==> config.mk <==
export PLATFORM = ihp-sg13g2
export DESIGN_NAME = axi4_lite_slave_regfile
export DESIGN_NICKNAME = d
export VERILOG_FILES = /design/src/rtl/axi4_lite_slave_regfile_pkg.sv /design/src/rtl/axi4_lite_addr_decode.sv /design/src/rtl/axi4_lite_slave_regfile.sv
export SDC_FILE = /design/constraint.sdc
export NUM_CORES = 1
export LEC_CHECK = 0
export ABC_AREA = 1
export BUFFER_PORTS_ARGS = -buffer_cell sg13g2_buf_4
export CORE_MARGIN = 20
export CORE_UTILIZATION = 55
export CTS_CLUSTER_SIZE = 7
export DETAILED_ROUTE_END_ITERATION = 7
export PLACE_DENSITY = 0.81
export SETUP_SLACK_MARGIN = 0.3
export SLEW_MARGIN = 10
export SYNTH_ARGS = -nofsm -noshare
export SYNTH_HDL_FRONTEND = slang
export SYNTH_HIERARCHICAL = 1
export SYNTH_SLANG_ARGS = --single-unit
==> constraint.sdc <==
create_clock -name iCLK -period 2.95 [get_ports iCLK]
set_input_delay 0.295 -clock iCLK [delete_from_list [all_inputs] [get_ports iCLK]]
set_output_delay 0.295 -clock iCLK [all_outputs]
set_load 0.01 [all_outputs]
==> src/rtl/axi4_lite_slave_regfile_pkg.sv <==
// axi4_lite_slave_regfile_pkg: shared AXI4-Lite response codes, PROT width and register-index width helper.
package axi4_lite_slave_regfile_pkg;
  localparam logic [1:0] RESP_OKAY   = 2'b00;
  localparam logic [1:0] RESP_EXOKAY = 2'b01;
  localparam logic [1:0] RESP_SLVERR = 2'b10;
  localparam logic [1:0] RESP_DECERR = 2'b11;
  localparam int PROT_W = 3;
  function automatic int idx_w(input int n);
    return n > 1 ? $clog2(n) : 1;
  endfunction
endpackage

==> src/rtl/axi4_lite_addr_decode.sv <==
// axi4_lite_addr_decode: byte address -> register index and in-range flag (combinational).
// Ports: addr (byte address), idx (word index relative to BASE_ADDR), in_range (BASE_ADDR <= addr, idx < NUM_REGS).
module axi4_lite_addr_decode
  import axi4_lite_slave_regfile_pkg::*;
#(
  parameter int ADDR_WIDTH = 32,
  parameter int DATA_WIDTH = 32,
  parameter int NUM_REGS = 16,
  parameter logic [ADDR_WIDTH-1:0] BASE_ADDR = '0,
  parameter int IW = idx_w(NUM_REGS)
) (
  input  logic [ADDR_WIDTH-1:0] addr,
  output logic [IW-1:0]         idx,
  output logic                  in_range
);
  localparam int SH = $clog2(DATA_WIDTH / 8);
  logic [ADDR_WIDTH-1:0] word;
  // sub-word address bits fall away in the shift
  assign word = (addr - BASE_ADDR) >> SH;
  assign in_range = (addr >= BASE_ADDR) && (word < ADDR_WIDTH'(NUM_REGS));
  assign idx = word[IW-1:0];
endmodule

==> src/rtl/axi4_lite_slave_regfile.sv <==
// axi4_lite_slave_regfile: AXI4-Lite slave with NUM_REGS word registers, byte strobes, SLVERR when out of range.
// Ports: iCLK, iRST (async active-low); AXI4-Lite slave channels s_AW*, s_W*, s_B*, s_AR*, s_R*;
//   regs_out flat export (register i at [i*DATA_WIDTH +: DATA_WIDTH]).
// Option AXI4_LITE_REGFILE_WR_PULSE_EN: adds wr_pulse[NUM_REGS-1:0], one cycle high per OKAY commit to that index.
module axi4_lite_slave_regfile
  import axi4_lite_slave_regfile_pkg::*;
#(
  parameter int ADDR_WIDTH = 32,
  parameter int DATA_WIDTH = 32,
  parameter int NUM_REGS = 16,
  parameter logic [ADDR_WIDTH-1:0] BASE_ADDR = '0
) (
  input  logic                           iCLK,
  input  logic                           iRST,
  input  logic                           s_AWVALID,
  output logic                           s_AWREADY,
  input  logic [ADDR_WIDTH-1:0]          s_AWADDR,
  input  logic [PROT_W-1:0]              s_AWPROT,
  input  logic                           s_WVALID,
  output logic                           s_WREADY,
  input  logic [DATA_WIDTH-1:0]          s_WDATA,
  input  logic [DATA_WIDTH/8-1:0]        s_WSTRB,
  output logic                           s_BVALID,
  input  logic                           s_BREADY,
  output logic [1:0]                     s_BRESP,
  input  logic                           s_ARVALID,
  output logic                           s_ARREADY,
  input  logic [ADDR_WIDTH-1:0]          s_ARADDR,
  input  logic [PROT_W-1:0]              s_ARPROT,
  output logic                           s_RVALID,
  input  logic                           s_RREADY,
  output logic [DATA_WIDTH-1:0]          s_RDATA,
  output logic [1:0]                     s_RRESP,
`ifdef AXI4_LITE_REGFILE_WR_PULSE_EN
  output logic [NUM_REGS-1:0]            wr_pulse,
`endif
  output logic [NUM_REGS*DATA_WIDTH-1:0] regs_out
);
  localparam int SW = DATA_WIDTH / 8;
  localparam int IW = idx_w(NUM_REGS);
  logic [DATA_WIDTH-1:0] regs [NUM_REGS];
  logic [IW-1:0] wa_idx, ra_idx, aw_idx;
  logic wa_ok, ra_ok, aw_ok, aw_full, w_full, aw_nxt, w_nxt, commit;
  logic [DATA_WIDTH-1:0] w_data;
  logic [SW-1:0] w_strb;
  logic unused;
  assign unused = ^{s_AWPROT, s_ARPROT};
  axi4_lite_addr_decode #(.ADDR_WIDTH(ADDR_WIDTH), .DATA_WIDTH(DATA_WIDTH), .NUM_REGS(NUM_REGS), .BASE_ADDR(BASE_ADDR))
    u_aw_dec (.addr(s_AWADDR), .idx(wa_idx), .in_range(wa_ok));
  axi4_lite_addr_decode #(.ADDR_WIDTH(ADDR_WIDTH), .DATA_WIDTH(DATA_WIDTH), .NUM_REGS(NUM_REGS), .BASE_ADDR(BASE_ADDR))
    u_ar_dec (.addr(s_ARADDR), .idx(ra_idx), .in_range(ra_ok));
  // a commit needs both stages filled and no response still waiting for BREADY
  assign commit = aw_full & w_full & ~s_BVALID;
  assign aw_nxt = ~commit & (aw_full | (s_AWVALID & s_AWREADY));
  assign w_nxt  = ~commit & (w_full | (s_WVALID & s_WREADY));
  always_ff @(posedge iCLK or negedge iRST)
    if (!iRST) begin
      aw_full   <= 1'b0;
      w_full    <= 1'b0;
      s_AWREADY <= 1'b0;
      s_WREADY  <= 1'b0;
      s_BVALID  <= 1'b0;
      s_BRESP   <= RESP_OKAY;
      aw_idx    <= '0;
      aw_ok     <= 1'b0;
      w_data    <= '0;
      w_strb    <= '0;
      for (int i = 0; i < NUM_REGS; i++) regs[i] <= '0;
    end else begin
      aw_full   <= aw_nxt;
      w_full    <= w_nxt;
      s_AWREADY <= ~aw_nxt;
      s_WREADY  <= ~w_nxt;
      if (s_AWVALID & s_AWREADY) begin
        aw_idx <= wa_idx;
        aw_ok  <= wa_ok;
      end
      if (s_WVALID & s_WREADY) begin
        w_data <= s_WDATA;
        w_strb <= s_WSTRB;
      end
      if (commit) begin
        s_BVALID <= 1'b1;
        s_BRESP  <= aw_ok ? RESP_OKAY : RESP_SLVERR;
      end else if (s_BREADY) s_BVALID <= 1'b0;
      if (commit & aw_ok)
        for (int b = 0; b < SW; b++)
          if (w_strb[b]) regs[aw_idx][8*b +: 8] <= w_data[8*b +: 8];
    end
  // read samples regs before any same-edge commit lands, so it returns the pre-write value
  always_ff @(posedge iCLK or negedge iRST)
    if (!iRST) begin
      s_ARREADY <= 1'b0;
      s_RVALID  <= 1'b0;
      s_RDATA   <= '0;
      s_RRESP   <= RESP_OKAY;
    end else if (s_ARVALID & s_ARREADY) begin
      s_ARREADY <= 1'b0;
      s_RVALID  <= 1'b1;
      s_RDATA   <= ra_ok ? regs[ra_idx] : '0;
      s_RRESP   <= ra_ok ? RESP_OKAY : RESP_SLVERR;
    end else begin
      s_ARREADY <= ~s_RVALID | s_RREADY;
      if (s_RREADY) s_RVALID <= 1'b0;
    end
`ifdef AXI4_LITE_REGFILE_WR_PULSE_EN
  always_ff @(posedge iCLK or negedge iRST)
    if (!iRST) wr_pulse <= '0;
    else wr_pulse <= (commit & aw_ok) ? NUM_REGS'(1) << aw_idx : '0;
`endif
  for (genvar g = 0; g < NUM_REGS; g++) begin : g_out
    assign regs_out[g*DATA_WIDTH +: DATA_WIDTH] = regs[g];
  end
endmodule

==> results.tsv <==
stage	metric	value	unit
setup_path	critical path's largest stage delay	0.30	ns
cts	Clock Latency Late Sink	0.35	ns
status	failing checks	max-fanout violations	
setup_path	crit path max-delay cell type	buf_1	
final_layout	final std cell area, no fill	69300	µm²
synthesis	YS warnings	5	
global_routing	first-pass GRT wire length	221	mm
drt	post-DR vias/cell	6.17	
setup_path	Crit. End Element	flop	
setup_path	Setup crit start kind	flop	
drt	antenna viol nets, final	0	
timing	Final Skew	0.00932	ns
pwr	cell area power density	315	nW/µm²
global_routing	initial antenna violation count	0	
drt	Starting DRT DRC Count	2143	
synthesis	dominant cell type by area after synthesis	dfrbpq_1	
final_layout	share of layout cells above drive strength 1	0.208	
hold_path	min-delay worst type	in -> reg	
timing	Slew Viols, Final	0	
timing	Final WS setup	0.909	ns
synthesis	Primary FF master, synth	dfrbpq_1	
timing	RSZ-0062 raised after global routing	no	
synthesis	Post-synth top cells	nand2_1 (957), dfrbpq_1 (594), o21ai_1 (512), nand3_1 (328), inv_1 (302)	
floorplan	row count	84	
placement	Post-Place Cell Area	64100	µm²
cts	# Post-CTS Setup Buffers	0	
setup_path	Top delay family on crit path	simple AND/OR/NAND/NOR gates	
drt	drt total wl	155	mm
floorplan	die area	132000	µm²
setup_path	critical path class	reg -> reg	
global_routing	remaining global-route overflow	0	
synthesis	Synth Cell Area	57300	µm²
synthesis	post-synth cell types	25	
floorplan	effective utilization at floorplan	0.560	
placement	Place WS	0.937	ns
final_layout	final cell count without fillers	4558	
timing	period utilization	0.692	
cts	CTS tree	done	
cts	CTS buffer count	102	
synthesis	most frequent cell after synthesis	nand2_1	
placement	Placer Congestion	0.632	
synthesis	Seq/Total Area, Yosys	0.508	
timing	final hold violation count	0	
pwr	Peak VDD IR	6330	µV
synthesis	#FFs+latches synth	594	
pwr	leakage	2.65	µW
setup_path	Bufs and invs on worst path	4	
flow_run	max-cap violations	0	
cts	Reg clk slew, reported paths	0.02	ns
drt	Wirelength per Cell	34.0	µm
final_layout	P&R area growth vs syn	21.0	%
timing	fmax	490	MHz
drt	first-pass detailed-route iteration total	7	
floorplan	core area	102000	µm²
synthesis	Gate Count Post-Synth	3610	
global_routing	overall routing resource usage	0.149	
global_routing	vias in the first global route	26555	
timing	Final TNS setup	0	ns
placement	IO Port Bufs	653	
final_layout	antenna diode count	0	
timing	max-fanout violation count	1	
global_routing	largest net degree at the start of global routing	17	
synthesis	top cell type's share of synthesized area	0.508	
synthesis	synthesized area per cell	15.9	µm²
cts	Max H-tree Level	4	
placement	DP Wirelength	125	mm
timing	Worst Tran Pin Value	0.565	ns
cts	# hold bufs at CTS	0	
synthesis	main area contributors after synthesis	dfrbpq_1 (51%), nand2_1 (12%), o21ai_1 (8.1%), buf_16 (5.2%), nand3_1 (5.2%)	
setup_path	Worst EP arrival	2.24	ns
cts	CTS root buffer	buf_16	
timing	Tmin final	2.04	ns
cts	CTS sink count	594	
setup_path	most frequent CP cell	buf_1	
floorplan	# Taps	0	
setup_path	critical path peak fanout	8	
floorplan	DIE WIDTH	363	µm
final_layout	final net count	4661	
drt	DRC errors left	0	
final_layout	Filler Cells Inserted	4711	
floorplan	IO Pins	666	
floorplan	die height	363	µm
timing	Rel. slew slack	0.775	
placement	number of instances in the placed design	4444	
cts	clock buffer depth	3	
cts	Resized cells post-CTS	0	
status	status	complete, but fails checks	
timing	# setup viols final	0	
setup_path	Critical Path RT	3.15	ns
setup_path	crit path cell chain	inv_8, nor3_2, nand2_2, nor2b_2, buf_1, nand2_1, buf_1, buf_1, o21ai_1	
drt	vias	28145	
[kinds of logic (layout without fill, tap and decap cells)]
| kind of cell | Yosys count | count (layout) | share of synthesized area |
|---|---|---|---|
| simple gates | 1729 | 1729 | 0.245 |
| flops | 594 | 594 | 0.508 |
| mux | 5 | 5 | 0.00158 |
| other cells | 1 | 2 | 0.000127 |
| buf+inv | 639 | 1586 | 0.143 |
| compound gates | 642 | 642 | 0.102 |
[routing by layer]
metal	global-route usage	share of wire	routed length, µm	vias up
Metal5	0.000748	0.0043	673	-
Metal4	0.00288	0.056	8650	41
Metal3	0.245	0.46	71300	1165
Metal2	0.358	0.48	74400	13147
Metal1	-	-	-	13792
[layout make-up]
class / instances / area [µm²] / share of cell area
Sequential cell: 594 / 29100 / 0.420
Multi-Input combinational cell: 2376 / 20000 / 0.288
Timing Repair Buffer: 1135 / 13000 / 0.188
Clock buffer: 113 / 5130 / 0.0740
Inverter: 337 / 2020 / 0.0292
Tie cell: 2 / 14.5 / 0.000210
Clock inverter: 1 / 5.44 / 0.0000786
[flip-flops by register name, indices dropped and copies added, names as in the netlist]
register,count
w_data,32
regs_out,512
s_BRESP,1
w_strb,4
aw_full,1
s_ARREADY,1
s_RRESP,1
aw_idx,4
s_AWREADY,1
s_BVALID,1
s_WREADY,1
aw_ok,1
s_RDATA,32
s_RVALID,1
w_full,1
[per-stage QoR]
step	utilization	hold slack (ns)	power [µW]
floorplan	-	0.273	13200
detailed placement	0.627	0.288	13700
global placement	0.627	0.282	13700
finish	0.677	0.129	21800
CTS	0.677	0.0642	21800
global route	0.677	0.0593	22300
[power by group]
part / internal, µW / total (µW) / switching [µW]
Sequential: 11300 / 11400 / 136
Combinational: 565 / 2260 / 1700
Clock: 5550 / 8110 / 2560
[final timing paths]
check / startpoint / slack [ns] / cells after the start / to
min in group asynchronous: iRST / 0.34 / 2 / regs_out[210]
setup reg to reg: w_full / 0.91 / 9 / regs_out[323]
max in group asynchronous: iRST / 1.77 / 5 / regs_out[155]
setup / recovery: w_full / 0.91 / 9 / regs_out[323]
hold / removal: s_WDATA[27] / 0.13 / 3 / w_data[27]
hold reg to reg: w_data[14] / 0.29 / 2 / w_data[14]
[worst min-delay path: stages]
cell	delay [ns]
buf_4	0.06
nor2_1	0.06
a21oi_1	0.03
[layout by cell type (no fill, tap or decap)]
master    count
a21o_1        1
a21oi_1     129
and2_1        2
buf_1       468
buf_16      113
buf_2        13
buf_4       653
buf_8         1
dfrbpq_1    594
inv_1       303
inv_2         2
inv_4        32
inv_8         1
mux2_1        5
nand2_1     957
nand2_2      93
nand2b_1    192
nand3_1     328
nor2_1       84
nor2_2       33
nor2b_1      33
nor2b_2       6
nor3_2        1
o21ai_1     512
tielo         2
Power figures use the tool's default switching activity.
